<file path="config.mk">
export PLATFORM = ihp-sg13g2
export DESIGN_NAME = axi4_slave_w_router
export DESIGN_NICKNAME = d
export VERILOG_FILES = /design/src/rtl/axi4_slave_w_router.sv
export SDC_FILE = /design/constraint.sdc
export NUM_CORES = 1
export LEC_CHECK = 0
export ABC_CLOCK_PERIOD_IN_PS = 1620
export BUFFER_PORTS_ARGS = -buffer_cell sg13g2_buf_2
export CAP_MARGIN = 10
export CORE_AREA = 20 20 135 161
export DETAILED_ROUTE_END_ITERATION = 6
export DIE_AREA = 0 0 155 181
export GPL_TIMING_DRIVEN = 0
export HOLD_SLACK_MARGIN = 0.1
export PLACE_DENSITY = 0.82
export SLEW_MARGIN = 20
export SYNTH_ARGS = -nofsm -noshare
export SYNTH_HDL_FRONTEND = slang
export SYNTH_SLANG_ARGS = --single-unit
</file>
<file path="constraint.sdc">
create_clock -name ACLK -period 1.62 [get_ports ACLK]
set_input_delay 0.243 -clock ACLK [delete_from_list [all_inputs] [get_ports ACLK]]
set_output_delay 0.243 -clock ACLK [all_outputs]
set_load 0.005 [all_outputs]
</file>
<file path="src/rtl/axi4_slave_w_router.sv">
// Per-slave AXI4 W-channel router: queues {master, AWLEN} in AW-acceptance order and
// steers exactly AWLEN+1 beats from the queued master, regenerating WLAST locally.
module axi4_slave_w_router #(
    parameter int unsigned MASTER_NUM  = 4,
    parameter int unsigned DATA_WIDTH  = 64,
    parameter int unsigned W_BUF_DEPTH = 2,
    parameter int unsigned MIDX_W      = $clog2(MASTER_NUM)
) (
    input  logic                             ACLK,
    input  logic                             ARESETn,
    input  logic                             aw_push_valid,
    input  logic [MIDX_W-1:0]                aw_push_midx,
    input  logic [7:0]                       aw_push_len,
    output logic                             aw_push_ready,
    input  logic [MASTER_NUM*DATA_WIDTH-1:0] m_wdata,
    input  logic [MASTER_NUM*DATA_WIDTH/8-1:0] m_wstrb,
    input  logic [MASTER_NUM-1:0]            m_wlast,
    input  logic [MASTER_NUM-1:0]            m_wvalid,
    output logic [MASTER_NUM-1:0]            m_wready,
    output logic [DATA_WIDTH-1:0]            s_wdata,
    output logic [DATA_WIDTH/8-1:0]          s_wstrb,
    output logic                             s_wlast,
    output logic                             s_wvalid,
    input  logic                             s_wready,
    output logic                             wlast_err
);

    localparam int unsigned IDX_W  = $clog2(W_BUF_DEPTH);
    localparam int unsigned PTR_W  = IDX_W + 1;
    localparam int unsigned STRB_W = DATA_WIDTH / 8;

    logic [MIDX_W-1:0] fifo_midx_q [W_BUF_DEPTH];
    logic [7:0]        fifo_len_q  [W_BUF_DEPTH];
    logic [PTR_W-1:0]  wptr_q, wptr_d;
    logic [PTR_W-1:0]  rptr_q, rptr_d;
    logic [7:0]        cnt_q, cnt_d;
    logic              wlast_err_q, wlast_err_d;

    logic              full, empty, head_valid, is_last;
    logic              push, pop, beat, sel_wlast;
    logic [MIDX_W-1:0] head_midx;
    logic [7:0]        head_len;

    // Extra wrap bit distinguishes full from empty when indices match
    assign full       = (wptr_q[IDX_W-1:0] == rptr_q[IDX_W-1:0]) && (wptr_q[IDX_W] != rptr_q[IDX_W]);
    assign empty      = (wptr_q == rptr_q);
    assign head_valid = !empty;
    assign head_midx  = fifo_midx_q[rptr_q[IDX_W-1:0]];
    assign head_len   = fifo_len_q[rptr_q[IDX_W-1:0]];
    assign is_last    = (cnt_q == head_len);

    assign aw_push_ready = !full;
    assign s_wlast       = head_valid && is_last;
    assign wlast_err     = wlast_err_q;

    // Steer the head master's W channel to the slave
    always_comb begin
        s_wvalid  = 1'b0;
        s_wdata   = '0;
        s_wstrb   = '0;
        m_wready  = '0;
        sel_wlast = 1'b0;
        for (int unsigned i = 0; i < MASTER_NUM; i++) begin
            if (head_valid && (head_midx == MIDX_W'(i))) begin
                s_wvalid    = m_wvalid[i];
                s_wdata     = m_wdata[i*DATA_WIDTH +: DATA_WIDTH];
                s_wstrb     = m_wstrb[i*STRB_W +: STRB_W];
                m_wready[i] = s_wready;
                sel_wlast   = m_wlast[i];
            end
        end
    end

    assign beat = s_wvalid && s_wready;
    assign pop  = beat && is_last;
    assign push = aw_push_valid && !full;

    always_comb begin
        wptr_d      = wptr_q + PTR_W'(push);
        rptr_d      = rptr_q + PTR_W'(pop);
        cnt_d       = cnt_q;
        wlast_err_d = 1'b0;
        if (beat) begin
            cnt_d       = is_last ? 8'd0 : cnt_q + 8'd1;
            wlast_err_d = (sel_wlast != is_last);
        end
    end

    always_ff @(posedge ACLK or negedge ARESETn) begin
        if (!ARESETn) begin
            wptr_q      <= '0;
            rptr_q      <= '0;
            cnt_q       <= '0;
            wlast_err_q <= 1'b0;
            for (int unsigned i = 0; i < W_BUF_DEPTH; i++) begin
                fifo_midx_q[i] <= '0;
                fifo_len_q[i]  <= '0;
            end
        end else begin
            wptr_q      <= wptr_d;
            rptr_q      <= rptr_d;
            cnt_q       <= cnt_d;
            wlast_err_q <= wlast_err_d;
            if (push) begin
                fifo_midx_q[wptr_q[IDX_W-1:0]] <= aw_push_midx;
                fifo_len_q[wptr_q[IDX_W-1:0]]  <= aw_push_len;
            end
        end
    end

endmodule

</file>
<file path="ihp-sg13g2_excerpts/config.mk">
# Some lines of ihp-sg13g2/config.mk
# A value set with ?= is a default, which the design's own settings replace.
export DONT_USE_CELLS += \
sg13g2_lgcp_1 \
sg13g2_sighold \
sg13g2_slgcp_1 \
sg13g2_dfrbp_2
export CORE_MARGIN ?= 17.5
export PLACE_DENSITY ?= 0.65
export MIN_ROUTING_LAYER    ?= Metal2
export MAX_ROUTING_LAYER    ?= Metal5
</file>
<file path="ihp-sg13g2_excerpts/tech.lef">
# Some lines of ihp-sg13g2/lef/sg13g2_tech.lef
LAYER Metal1
  TYPE ROUTING ;
  DIRECTION HORIZONTAL ;
  PITCH 0.42 ;
  WIDTH 0.16 ;
END Metal1
LAYER Metal2
  TYPE ROUTING ;
  DIRECTION VERTICAL ;
  PITCH 0.48 ;
  WIDTH 0.20 ;
END Metal2
LAYER Metal3
  TYPE ROUTING ;
  DIRECTION HORIZONTAL ;
  PITCH 0.42 ;
  WIDTH 0.20 ;
END Metal3
LAYER Metal4
  TYPE ROUTING ;
  DIRECTION VERTICAL ;
  PITCH 0.48 ;
  WIDTH 0.20 ;
END Metal4
LAYER Metal5
  TYPE ROUTING ;
  DIRECTION HORIZONTAL ;
  PITCH 0.42 ;
  WIDTH 0.20 ;
END Metal5
# Some lines of ihp-sg13g2/lef/sg13g2_stdcell.lef
SITE CoreSite
  CLASS CORE ;
  SIZE 0.48 BY 3.78 ;
END CoreSite
</file>
<file path="ihp-sg13g2_excerpts/setRC.tcl">
# Some lines of ihp-sg13g2/setRC.tcl
# Resistance in kohm and capacitance in pF, per um of wire. Final timing uses extracted values instead.
set_layer_rc -layer Metal2 -resistance 2.53519E-03 -capacitance 1.69121E-04
set_layer_rc -layer Metal3 -resistance 1.54329E-03 -capacitance 1.82832E-04
set_layer_rc -layer Metal4 -resistance 6.31424E-04 -capacitance 1.66454E-04
set_layer_rc -layer Metal5 -resistance 6.84051E-04 -capacitance 8.57431E-05
set_wire_rc -signal -resistance 2.07259E-03 -capacitance 1.73072E-04
set_wire_rc -clock -resistance 2.48603E-03 -capacitance 1.44812E-04
</file>
<file path="ihp-sg13g2_excerpts/cells.lib">
/* Excerpt of the cell library that the flow read, with its values unchanged. It holds, for a
   selection of cell families, the type with the most instances after synthesis of the first run. It
   also covers part of the worst setup path after layout of the first run. Delay tables are given
   for some arcs of that path. Further tables are examples, with their first few index points only.
   Everything else is left out. */
/* ihp-sg13g2/lib/sg13g2_stdcell_typ_1p20V_25C.lib */
library (sg13g2_stdcell_typ_1p20V_25C) {
  delay_model : table_lookup;
  capacitive_load_unit (1,pf);
  leakage_power_unit : "1pW";
  time_unit : "1ns";
  voltage_unit : "1V";
  nom_temperature : 25;
  nom_voltage : 1.2;
  operating_conditions (sg13g2_stdcell_typ_1p20V_25C) {
    process : 1;
    temperature : 25;
    voltage : 1.2;
  }
  power_lut_template (POWER_7x7ds1) {
    variable_1 : input_transition_time;
    variable_2 : total_output_net_capacitance;
  }
  lu_table_template (TIMING_DELAY_7x7ds1) {
    variable_1 : input_net_transition;
    variable_2 : total_output_net_capacitance;
  }
  cell (sg13g2_a22oi_1) {
    area : 10.8486;
    cell_leakage_power : 138.865;
    pin (Y) {
      direction : "output";
      function : "!((A1*A2)+(B1*B2))";
      max_capacitance : 0.3;
      internal_power () {
        related_pin : "B2";
        rise_power (POWER_7x7ds1) {
          index_1 ("0.0186, 0.0966");
          index_2 ("0.001, 0.0234");
          values ( \
            "0.00281697, 0.00308297", \
            "0.0025287, 0.00283682" \
          );
        }
      }
    }
    pin (A1) {
      direction : "input";
      capacitance : 0.00310361;
    }
    pin (A2) {
      direction : "input";
      capacitance : 0.00309569;
    }
    pin (B1) {
      direction : "input";
      capacitance : 0.00303787;
    }
    pin (B2) {
      direction : "input";
      capacitance : 0.00301539;
    }
  }
  cell (sg13g2_buf_8) {
    area : 23.5872;
    pin (X) {
      direction : "output";
      function : "A";
      max_capacitance : 2.4;
      timing () {
        related_pin : "A";
        timing_sense : positive_unate;
        timing_type : combinational;
        cell_fall (TIMING_DELAY_7x7ds1) {
          index_1 ("0.0186, 0.0966, 0.174, 0.3294, 0.6408, 1.263, 2.5074");
          index_2 ("0.001, 0.1872, 0.312, 0.5184, 0.864, 1.44, 2.4");
          values ( \
            "0.0630408, 0.128584, 0.164302, 0.222447, 0.319423, 0.480942, 0.749679", \
            "0.100198, 0.166951, 0.202729, 0.260967, 0.357986, 0.519298, 0.787991", \
            "0.124937, 0.193854, 0.229647, 0.287936, 0.384826, 0.546217, 0.814808", \
            "0.160674, 0.234479, 0.270332, 0.328381, 0.425315, 0.58644, 0.855168", \
            "0.209615, 0.292884, 0.329405, 0.386781, 0.483137, 0.643491, 0.912004", \
            "0.270826, 0.368124, 0.405768, 0.465241, 0.5607, 0.720198, 0.98756", \
            "0.347584, 0.465706, 0.509064, 0.569767, 0.666411, 0.82741, 1.09411" \
          );
        }
      }
    }
    pin (A) {
      direction : "input";
      capacitance : 0.00856578;
    }
  }
  cell (sg13g2_mux2_1) {
    area : 18.144;
    cell_leakage_power : 246.339;
    pin (X) {
      direction : "output";
      function : "(!S*A0)+(S*A1)";
      max_capacitance : 0.3;
      internal_power () {
        related_pin : "S";
        rise_power (POWER_7x7ds1) {
          index_1 ("0.0186, 0.0966, 0.174");
          index_2 ("0.001, 0.0234");
          values ( \
            "0.00907677, 0.00945737", \
            "0.00898543, 0.00934673", \
            "0.00895423, 0.00924473" \
          );
        }
      }
    }
    pin (A0) {
      direction : "input";
      capacitance : 0.00278055;
    }
    pin (A1) {
      direction : "input";
      capacitance : 0.00288461;
    }
    pin (S) {
      direction : "input";
      capacitance : 0.00505031;
    }
  }
  cell (sg13g2_nand2_1) {
    area : 7.2576;
    cell_leakage_power : 81.2456;
    pin (Y) {
      direction : "output";
      function : "!(A*B)";
      max_capacitance : 0.3;
    }
    pin (A) {
      direction : "input";
      capacitance : 0.00288593;
    }
    pin (B) {
      direction : "input";
      capacitance : 0.00297812;
    }
  }
  cell (sg13g2_nor2_2) {
    area : 10.8864;
    pin (Y) {
      direction : "output";
      function : "!(A+B)";
      max_capacitance : 0.3;
      timing () {
        related_pin : "A";
        timing_sense : negative_unate;
        timing_type : combinational;
        cell_rise (TIMING_DELAY_7x7ds1) {
          index_1 ("0.0186, 0.0966, 0.174, 0.3294, 0.6408, 1.263, 2.5074");
          index_2 ("0.001, 0.0234, 0.039, 0.0648, 0.108, 0.18, 0.3");
          values ( \
            "0.0393946, 0.106203, 0.15156, 0.226241, 0.351065, 0.55913, 0.905332", \
            "0.0627281, 0.136898, 0.183051, 0.258155, 0.383367, 0.591488, 0.938075", \
            "0.0745904, 0.16073, 0.209575, 0.286174, 0.411712, 0.620061, 0.966714", \
            "0.0886413, 0.198483, 0.254663, 0.338018, 0.468399, 0.678387, 1.02547", \
            "0.103554, 0.253653, 0.325128, 0.424193, 0.570256, 0.792368, 1.14477", \
            "0.12346, 0.326083, 0.422011, 0.551189, 0.728166, 0.984079, 1.36435", \
            "0.151259, 0.4223, 0.551574, 0.725507, 0.961217, 1.27751, 1.72753" \
          );
        }
      }
    }
    pin (A) {
      direction : "input";
      capacitance : 0.00580332;
    }
    pin (B) {
      direction : "input";
      capacitance : 0.00560432;
    }
  }
}
</file>
### Word level (Yosys, flattened, before mapping)

Cells that the tools add are included.

| word-level totals | value |
|---|---|
| memory bits (read-only) | 0 |
| register bits | 33 |
| logic and storage cells | 71 |
| bits of input ports | 310 |
| RAM bits | 0 |
| latch bits | 0 |
| output and inout port bits | 80 |
| memories | 0 |

| cells by class | value |
|---|---|
| mux-type cells | 34 |
| bitwise logic cells | 2 |
| $mul | 0 |
| add/subtract/negate cells | 3 |
| shift operators | 0 |
| equal/unequal tests | 8 |
| reductions and logical operators | 13 |
| divide/modulo/power cells | 0 |
| $lt $le $gt $ge | 3 |

Operator list:

| operator | count |
|---|---|
| 64-bit two-way mux | 4 |
| 8-bit two-way mux | 9 |
| 16-bit bitwise mux | 1 |
| 1-bit two-way mux | 13 |
| 1-bit logical AND | 10 |
| 8-bit by 1-bit adder with 8-bit output, second input constant | 1 |
| 8-bit demux with 1-bit select | 1 |
| 8-bit equality test | 1 |
| 2-bit two-way mux | 4 |
| 2-bit by 1-bit adder with 2-bit output | 2 |
| 4-bit bitwise mux | 1 |
| 2-bit equality test, second input constant | 2 |
| 2-bit greater-or-equal comparator, second input constant | 2 |
| 1-bit NOT with 2-bit output | 2 |
| 2-bit demux with 1-bit select | 1 |
| 2-bit by 1-bit equality test with 1-bit output, second input constant | 1 |
| 2-bit equality test | 1 |
| 1-bit zero test | 2 |
| 2-bit zero test | 1 |
| 2-bit by 1-bit less-than comparator with 1-bit output, second input constant | 1 |
| 1-bit != test | 2 |
| 1-bit equality test | 1 |

### Logic depth before layout (Yosys ltp)

Gate-level depths: netlist of the first run.

| logic depth | value |
|---|---|
| depth after elaboration | 13 |
| depth in mapped cells | 10 |
| mapped depth without buffers | 6 |

### Worst setup path after synthesis of the first run

Ideal clock, no wire load.

| path | value |
|---|---|
| path kind | register to output |
| start point | register rptr_q[0] |
| end point | output port m_wready[1] |
| cell stages (with the launch flop) | 10 |
| buffers on the path | 6 |
| arrival time | 1.200 ns |
| data required time | 1.377 ns |
| path slack | 0.177 ns |
| path through | dfrbpq_1 > buf_8 > buf_8 > mux2_1 > buf_2 > a221oi_1 > buf_1 > buf_2 > buf_2 > and2_1 |

| on the way | value |
|---|---|
| cells in the longest elaborated chain, start to end | 7 |
| elaborated cells on any way between the ends | 9 |
| those cells by class | eq/ne (2); mux (4); bitwise (1); reduce/logical (2) |

Ends and longest elaborated chain:

| element | line | RTL |
|---|---|---|
| start: declaration | 35 | `logic [PTR_W-1:0] rptr_q, rptr_d;` |
| start signal: assignment | 101 | `rptr_q <= rptr_d;` |
| 1-bit NOT with 2-bit output (implied by the code) | 48 | `assign head_midx = fifo_midx_q[rptr_q[IDX_W-1:0]];` |
| 2-bit two-way mux (implied by the code) (3 in a row) | 48 |  |
| 2-bit by 1-bit equality test with 1-bit output | 64 | `if (head_valid && (head_midx == MIDX_W'(i))) begin` |
| 1-bit logical AND * | 64 |  |
| 1-bit two-way mux * | 64 |  |
| end: declaration | 19 | `output logic [MASTER_NUM-1:0] m_wready,` |

Mark *: on every way between the ends. The rest lies on a longest branch, timed or not. The select of a mux whose other input is x is not followed.

### Final worst setup path of the first run

| path | value |
|---|---|
| start point | register rptr_q[0] |
| end point | output port s_wlast |

| on the way | value |
|---|---|
| cells in the longest elaborated chain, start to end | 6 |
| elaborated cells on any way between the ends | 8 |
| those cells by class | eq/ne (2); mux (3); bitwise (1); reduce/logical (2) |

Ends and longest elaborated chain:

| element | line | RTL |
|---|---|---|
| 1-bit NOT with 2-bit output (implied by the code) | 49 | `assign head_len = fifo_len_q[rptr_q[IDX_W-1:0]];` |
| 8-bit two-way mux (implied by the code) (3 in a row) | 49 |  |
| 8-bit equality test | 50 | `assign is_last = (cnt_q == head_len);` |
| 1-bit logical AND * | 53 | `assign s_wlast = head_valid && is_last;` |
| end: declaration | 22 | `output logic s_wlast,` |

Marks and branches as above.

### Use of the excerpt's cells after synthesis of the first run

Instances and area:

| library cell | count | total area (µm²) |
|---|---|---|
| nand2_1 | 116 | 841.9 |
| a22oi_1 | 113 | 1225.9 |
| mux2_1 | 64 | 1161.2 |
| buf_8 | 2 | 47.2 |
| nor2_2 | 1 | 10.9 |
| types not in the excerpt (20) | 148 | 2750.6 |
| all cells | 444 | 6037.7 |

### Slew, load and delay along the final worst setup path of the first run

Extracted parasitics: loads include the wires, and delays are computed at the effective capacitance, not at the whole load.

| launch | value |
|---|---|
| path kind | register to output |
| launch clock arrival | 0.2206 ns |

Arc by arc:

| library cell | timing arc | transitions | input wire delay (ns) | input slew (ns) | load capacitance (pF) | arc delay (ns) |
|---|---|---|---|---|---|---|
| dfrbpq_2 | CLK->Q | rise->fall | 0.0000 | 0.0394 | 0.0121 | 0.1918 |
| buf_8 | A->X | fall->fall | 0.0002 | 0.0318 | 0.0271 | 0.0785 |
| buf_16 | A->X | fall->fall | 0.0002 | 0.0256 | 0.0254 | 0.0707 |
| buf_16 | A->X | fall->fall | 0.0004 | 0.0209 | 0.0363 | 0.0704 |
| buf_16 | A->X | fall->fall | 0.0006 | 0.0226 | 0.0203 | 0.0684 |
| mux2_1 | S->X | fall->rise | 0.0002 | 0.0199 | 0.0137 | 0.1552 |
| xnor2_1 | B->Y | rise->rise | 0.0002 | 0.0703 | 0.0070 | 0.1078 |
| nand4_1 | C->Y | rise->fall | 0.0001 | 0.0949 | 0.0135 | 0.2061 |
| buf_2 | A->X | fall->fall | 0.0003 | 0.1800 | 0.0119 | 0.1378 |
| nor2_2 | A->Y | fall->rise | 0.0002 | 0.0361 | 0.0083 | 0.0669 |
| buf_2 | A->X | rise->rise | 0.0001 | 0.0695 | 0.0126 | 0.0984 |
| buf_8 | A->X | rise->rise | 0.0001 | 0.0380 | 0.0150 | 0.0707 |
| and2_1 | B->X | rise->rise | 0.0003 | 0.0218 | 0.0073 | 0.0916 |
| buf_2 | A->X | rise->rise | 0.0001 | 0.0422 | 0.0086 | 0.0791 |

| at the end point | value |
|---|---|
| arrival time | 1.7171 ns |
| data required time | 1.3770 ns |
| path slack | -0.3401 ns |

==> results of run 1 <==
-- layout by cell type (no fill, tap or decap), drive strengths merged, types with 4 or more instances in the layout --
cell	instances
a21o	6
buf	556
xnor2	15
nand2	116
mux2	64
nand3	7
nor2	4
inv	12
nor4	5
a221oi	4
and2	8
dfrbpq	33
o21ai	8
nand2b	4
a22oi	113
-- cell type report --
type,count,area [sq um]
Timing Repair Buffer,514,5950
Clock buffer,9,131
Buffer,33,671
Fill cell,564,2900
Multi-Input combinational cell,363,4260
Sequential cell,33,1620
Clock inverter,7,38.1
Inverter,5,39.9
-- worst min-delay path by stage --
stage	startpoint	endpoint
after floorplan	rptr_q[1]$_DFF_PN0_	rptr_q[1]$_DFF_PN0_
after global placement	rptr_q[1]$_DFF_PN0_	rptr_q[1]$_DFF_PN0_
after detailed placement	rptr_q[1]$_DFF_PN0_	rptr_q[1]$_DFF_PN0_
after CTS	aw_push_len[0]	fifo_len_q[0]$_DFFE_PN0P_
after global routing	aw_push_len[1]	fifo_len_q[1]$_DFFE_PN0P_
final	aw_push_len[0]	fifo_len_q[0]$_DFFE_PN0P_
-- what timing repair did --
action	CTS	global route
setup endpoints to repair	89	105
pin swaps	95	68
endpoints found under the hold margin	0	0
setup buffers	72	36
gates resized for setup	178	124
hold buffers	0	0
-- registers in the layout (all words and copies together) (netlist names) --
register / cells
rptr_q: 2
cnt_q: 8
fifo_midx_q: 4
fifo_len_q: 16
wptr_q: 2
wlast_err: 1
-- metrics by stage --
step	utilization, %	instance area (sq um)	hold WS, ps	instances
final	81.4	12700	217	964
after CTS	75.3	11800	210	955
after detailed placement	63.3	9880	282	875
after floorplan	-	6040	268	444
after global routing	81.4	12700	200	964
after global placement	61.3	9570	279	833
-- Yosys cell counts (all sizes together) --
master	number	area (sq um)
nand2	116	842
a22oi	113	1230
mux2	64	1160
buf	43	370
dfrbpq	33	1620
xnor2	15	218
and2	8	72.6
o21ai	8	72.6
nand3	7	63.5
a21o	6	76.2
inv	5	27.2
nor4	5	54.4
a221oi	4	58.1
nand2b	4	36.3
nor2	4	32.7
nor3	3	34.5
nand4	2	21.8
or3	2	25.4
a21oi	1	14.5
and4	1	14.5
-- cell families after synthesis --
kind of cell / count (synthesis)
simple gates: 152
xor+xnor: 15
compound gates: 132
mux: 64
flops: 33
buf+inv: 48
-- metal layers --
layer | up-vias | track usage, % | part of all wire, %
Metal5 | - | 0.152 | 0.55
Metal3 | 584 | 25.6 | 42
Metal4 | 18 | 1.24 | 13
Metal2 | 2923 | 43.2 | 45
Metal1 | 2716 | - | -
==> results.toml, run 1 <==
[place]
dpl.hpwl_um = 30300
dp_slack_ps = -779
port_buffers = 389
globalplace.congestion = 0.777

[clock_tree]
clk_pin_slew_worst_paths_ps = 40
clock-root-buffer = "buf_4"
clockBufferDepth = 2
cts_sinks = 33
cts_max_level = 3
clock_latency_ps = 220
tritoncts = "built"
cts_made_buffers = 9

[setup_path]
r2r-end = "rptr_q[1]$_DFF_PN0_"
cp_num_cells = 13
reg2reg_depth = 15
cp-endpoint = "s_wlast"
reg2reg_from = "rptr_q[0]$_DFF_PN0_"
cp-end-kind = "output pin"
ff2ff_setup_slack_ps = -200
crit_slowest_cell = "nand4_1"
crit_family = "buffers and inverters"
cp_num_buf_inv = 8
critPathArrivalTime_ps = 1720
cpPeakStageDelay_ps = 210
worst-endpoint-required_ps = 1380
crit_path_start_kind = "flop"
crit_chain = "buf_8, buf_16, buf_16, buf_16, mux2_1, xnor2_1, nand4_1, buf_2, nor2_2, buf_2, buf_8, and2_1, buf_2"
cp_max_fo = 4
crit_start = "rptr_q[0]$_DFF_PN0_"
critPathKind = "reg -> out"

[final_layout]
final_nets = 1269
layout-drive-gt1-share_pct = 58.4
n_antenna_cell = 0
syn_to_final_growth_pct = 110

[synth]
yosys.area_share.simple_pct = 19.8
syn-num-nets = 754
synthMuxAreaShare_pct = 19.2
synth_comb_area_leader = "compound AO/OA/AOI/OAI gates"
synth_compound_area_share_pct = 24.0
yosys.area_share.xor_xnor_pct = 3.61
syn_inst = 444
synth.cell_area_sq_um = 6040
ys_seq_elements = 33
ys_seq_area_share_pct = 26.8
yosys.cell_types.count = 25
synth.avg_cell_area_sq_um = 13.6
yosysWarnings = 1

[die]
dieArea_sq_um = 28100
pin_count = 390
core_area_sq_um = 15600
die_h_um = 181
rows = 36
die_w_um = 155
well_tap_count = 0
start_util_pct = 38.7

[route]
drc = 0
wl_metal4_um = 5130
drt_iter0_markers = 697
routed_wl_um = 40200
routedLengthmetal2_um = 17900
dr.pass1.iters = 5
viasPerCell = 6.47
routed-wl-metal3_um = 16900
wire_per_inst_um = 41.7
ant_nets = 0
vias = 6241

[run_status]
violations = "setup timing"
outcome = "finished, violations left"

[timing]
rsz0062_at_grt = "true"
fin_worst_skew_ps = 3.85
setup_tns_ps = -22240
drv_fanout = 0
hold_viol = 0
max_slew_margin_pct = 89.9
tightest_slew_ps = 253
drv_slew = 0
fmax_ghz = 0.510
setup_ws_ps = -340
period_share_pct = 121
fin_crit_ps = 1960
finalSetupViolCount = 89

[global_routing]
grt_pass1_vias = 5439
track_usage_pct = 17.0
grt_pass1_wl_um = 50000
grt_max_degree = 9
antenna_found_initial = 0
grt-ovfl-total = 0

[min_path]
whs_path_depth = 2
hold_path_class = "in -> reg"

[job]
drv_cap = 0
Power of run 1 is not shown: default switching activity piles up to over one toggle a cycle in this logic, so the estimate is an artifact.
==> run 2, diff against run 1 <==
--- a/config.mk
+++ b/config.mk
@@ -13,7 +13,7 @@
 export DIE_AREA = 0 0 155 181
 export GPL_TIMING_DRIVEN = 0
 export HOLD_SLACK_MARGIN = 0.1
-export PLACE_DENSITY = 0.82
+export PLACE_DENSITY = 0.79
 export SLEW_MARGIN = 20
 export SYNTH_ARGS = -nofsm -noshare
 export SYNTH_HDL_FRONTEND = slang
==> run 2 against run 1 <==
Net effect: the flow still finishes with violations (setup timing); core utilization down 2.9 points; highest routed layer unchanged; clock-buffer cell count unchanged; global-route usage is essentially flat; hold slack worse by 3.0 ps; cell count down 0.10%; critical path depth unchanged; register-to-register slack got worse by 50 ps; flip-flop and latch count stayed put; via count down 0.30%.
==> results.toml, run 2 (synthesis results as in run 1) <==
[timing]
setup_ws_ps = -328
rsz0062_at_grt = "true"
setup_tns_ps = -23180
drv_slew = 0
hold_viol = 0
max_slew_margin_pct = 89.1
period_share_pct = 120
finalSetupViolCount = 89
tightest_slew_ps = 274
fin_worst_skew_ps = 8.49
fmax_ghz = 0.513
drv_fanout = 0
fin_crit_ps = 1950

[route]
routed_wl_um = 39000
drt_iter0_markers = 692
dr.pass1.iters = 5
ant_nets = 0
drc = 0
viasPerCell = 6.46
wire_per_inst_um = 40.5
vias = 6222

[final_layout]
largest_register_ffs = 16
top_register = "fifo_len_q"
final_common_cell = "buf_2"
syn_to_final_growth_pct = 103
n_antenna_cell = 0
layout-drive-gt1-share_pct = 57.2
final_cell_mix = "buf_2 (412), a22oi_1 (113), nand2_1 (70)"
top_regs = "fifo_len_q x16, cnt_q x8, fifo_midx_q x4"
final_nets = 1268

[setup_path]
cp_max_fo = 6
worst-endpoint-required_ps = 1380
cp-end-kind = "output pin"
critPathKind = "reg -> out"
critPathArrivalTime_ps = 1700
crit_path_start_kind = "flop"
reg2reg_depth = 18

[clock_tree]
clockBufferDepth = 2
postCtsHoldBufs = 0
clock_latency_ps = 230
cts_sinks = 33
clock-root-buffer = "buf_4"
clk_pin_slew_worst_paths_ps = 50
tritoncts = "built"
cts_max_level = 3
cts_made_buffers = 9

[global_routing]
grt_max_degree = 9
grt_pass1_wl_um = 50300
grt_pass1_vias = 5504
grt-ovfl-total = 0
track_usage_pct = 17.0
antenna_found_initial = 0

[place]
globalplace.congestion = 0.767
port_buffers = 389
dpl.hpwl_um = 31100

[die]
well_tap_count = 0
die_w_um = 155
pin_count = 390
core_area_sq_um = 15600
start_util_pct = 38.7
die_h_um = 181
dieArea_sq_um = 28100
rows = 36

[run_status]
outcome = "finished, violations left"
violations = "setup timing"

[min_path]
hold_path_class = "in -> reg"
whs_path_depth = 2

[job]
drv_cap = 0
[run 2: worst paths after layout]
path / startpoint / to / slack (ps)
max in group asynchronous: ARESETn / fifo_len_q[6]$_DFFE_PN0P_ / 840
min in group asynchronous: ARESETn / fifo_midx_q[1]$_DFFE_PN0P_ / 450
worst min register to register: wptr_q[1]$_DFF_PN0_ / wptr_q[1]$_DFF_PN0_ / 300
worst max-delay path: rptr_q[0]$_DFF_PN0_ / s_wdata[51] / -330
worst max register to register: rptr_q[0]$_DFF_PN0_ / rptr_q[1]$_DFF_PN0_ / -250
worst min-delay path: aw_push_len[1] / fifo_len_q[1]$_DFFE_PN0P_ / 210
[run 2: layer usage]
metal	part of all wire [%]	global-route usage (%)	vias to the layer above	wire length, um
Metal1	-	-	2719	-
Metal2	45	41.8	2917	17300
Metal5	0.56	0.254	-	220
Metal4	13	3.37	18	5000
Metal3	42	24.8	568	16400
[run 2: area by class of cell]
class                           count  area (sq um)
Timing Repair Buffer              508          5520
Clock inverter                      7          38.1
Inverter                            5          29.0
Clock buffer                        9           131
Fill cell                         632          3350
Multi-Input combinational cell    363          4260
Buffer                             38           657
Sequential cell                    33          1620
[run 2: worst max-delay path, stage by stage (launching register included)]
cell and delay, ps:
dfrbpq_1 200, buf_8 90, buf_16 70, buf_16 60, mux2_1 160, buf_2 100, buf_8 80, a221oi_1 120
buf_4 190, buf_8 100, buf_1 70, a22oi_1 70, nand2_1 60, buf_2 100
[run 2: per-stage QoR]
| stage | instance area (sq um) | hold WS [ps] | utilization, % | instances | setup slack (ps) |
|---|---|---|---|---|---|
| final | 12300 | 214 | 78.5 | 963 | -328 |
| after global routing | 12300 | 197 | 78.5 | 963 | -406 |
| after CTS | 11700 | 210 | 74.7 | 953 | -277 |
| after detailed placement | 9880 | 286 | 63.3 | 875 | -796 |
| after global placement | 9570 | 280 | 61.3 | 833 | -169 |
| after floorplan | 6040 | 268 | - | 444 | 177 |
[run 2: what timing repair did]
action,CTS,global route
endpoints found under the setup margin,89,104
gates resized for setup,172,85
setup buffers,71,32
pin swaps,76,64
Power of run 2 is left out for the same reason.
==> run 3, diff against run 2 <==
--- a/config.mk
+++ b/config.mk
@@ -14,6 +14,7 @@
 export GPL_TIMING_DRIVEN = 0
 export HOLD_SLACK_MARGIN = 0.1
 export PLACE_DENSITY = 0.79
+export SKIP_CTS_REPAIR_TIMING = 1
 export SLEW_MARGIN = 20
 export SYNTH_ARGS = -nofsm -noshare
 export SYNTH_HDL_FRONTEND = slang
==> run 3 against run 2 <==
Net effect: the flow still finishes with violations (setup timing); non-clock buffer count fell by 12; global-route usage decreased by 1.5 points; critical path depth is 1 lower; cell count is 1.2% lower; maximum frequency down 4.1%; register-to-register slack improved by 50 ps; first-iteration DRC count rose by 26%; setup slack got worse by 84 ps; die area unchanged.
==> results.toml, run 3 (synthesis results as in run 1) <==
[timing]
tightest_slew_ps = 258
setup_ws_ps = -411
fin_crit_ps = 2030
drv_slew = 0
max_slew_margin_pct = 89.7
hold_viol = 0
fmax_ghz = 0.492
rsz0062_at_grt = "true"
finalSetupViolCount = 89
period_share_pct = 125
fin_worst_skew_ps = 7.21
drv_fanout = 0

[final_layout]
top_regs = "fifo_len_q x16, cnt_q x8, fifo_midx_q x4"
largest_register_ffs = 16
final_nets = 1256
top_register = "fifo_len_q"
n_antenna_cell = 0
final_util_pct = 79.1
final_common_cell = "buf_2"
syn_to_final_growth_pct = 104
final_cell_mix = "buf_2 (405), a22oi_1 (113), nand2_1 (90)"
layout-drive-gt1-share_pct = 54.9

[route]
wire_per_inst_um = 42.6
dr.pass1.iters = 5
vias = 6426
drc = 0
ant_nets = 0
viasPerCell = 6.76
routed_wl_um = 40500
drt_iter0_markers = 875

[clock_tree]
clock-root-buffer = "buf_4"
clockBufferDepth = 2
cts_max_level = 3
cts_made_buffers = 9
clock_latency_ps = 220
cts_sinks = 33
clk_pin_slew_worst_paths_ps = 40
tritoncts = "built"

[min_path]
min_from = "aw_push_len[1]"
hold_end = "fifo_len_q[1]$_DFFE_PN0P_"
hold_path_class = "in -> reg"
whs_path_depth = 2

[setup_path]
reg2reg_depth = 15
critPathArrivalTime_ps = 1790
r2r-end = "cnt_q[3]$_DFFE_PN0P_"
crit_path_start_kind = "flop"
reg2reg_from = "rptr_q[0]$_DFF_PN0_"
critPathKind = "reg -> out"
worst-endpoint-required_ps = 1380
cp_max_fo = 8
ff2ff_setup_slack_ps = -200
cp-end-kind = "output pin"

[die]
well_tap_count = 0
dieArea_sq_um = 28100
start_util_pct = 38.7
rows = 36
core_area_sq_um = 15600
die_h_um = 181
pin_count = 390
die_w_um = 155

[place]
port_buffers = 389
dpl.hpwl_um = 31100
globalplace.congestion = 0.767

[global_routing]
grt_pass1_wl_um = 46100
track_usage_pct = 15.5
grt_pass1_vias = 5122
grt_max_degree = 9
antenna_found_initial = 0
grt-ovfl-total = 0

[run_status]
violations = "setup timing"
outcome = "finished, violations left"

[job]
drv_cap = 0
-- run 3: changes by cell type in the layout (fill, tap and decap cells not counted), sizes merged --
cell  previous run  this run
buf            555       543
-- run 3: worst max path at each step --
stage / startpoint / end / cells past startpoint
global route: rptr_q[0]$_DFF_PN0_ / s_wdata[28] / 13
finish: rptr_q[0]$_DFF_PN0_ / s_wdata[58] / 12
floorplan: rptr_q[0]$_DFF_PN0_ / m_wready[1] / 9
detailed placement: rptr_q[0]$_DFF_PN0_ / s_wdata[23] / 15
global placement: rptr_q[0]$_DFF_PN0_ / s_wdata[23] / 11
CTS: rptr_q[0]$_DFF_PN0_ / s_wdata[23] / 15
-- run 3: critical path, cell delays in order (launching register included) --
cell and delay (ps):
dfrbpq_1 190, buf_8 80, buf_8 80, buf_16 70, mux2_1 180, buf_2 100
inv_2 40, and2_2 170, buf_1 170, buf_4 170, a22oi_1 110, nand2_1 80
buf_2 110
-- run 3: cell type report --
class	count	area, sq um
inverters	5	29.0
clock buffers	9	131
multi-input cells	363	4180
repair buffers	493	5460
clock inverters	7	38.1
flip-flops and latches	33	1620
plain buffers	41	900
fillers	579	3260
-- run 3: per-layer routing --
layer,global-route usage (%),wire length (um),vias up
Metal5,0.254,423,-
Metal4,1.77,6020,64
Metal3,23.8,16700,710
Metal2,38.1,17400,2960
Metal1,-,-,2692
-- run 3: stage by stage --
stage                     cells  setup slack, ps  setup TNS, ps  hold WS, ps  instance area (sq um)
after global placement      833             -169          -6530          280                   9570
final                       951             -411         -25130          216                  12400
after CTS                   891            -1060         -65820          210                  10000
after detailed placement    875             -796         -45210          286                   9880
after global routing        951             -478         -32510          196                  12400
after floorplan             444              177              0          268                   6040
Power of run 3 is left out for the same reason.
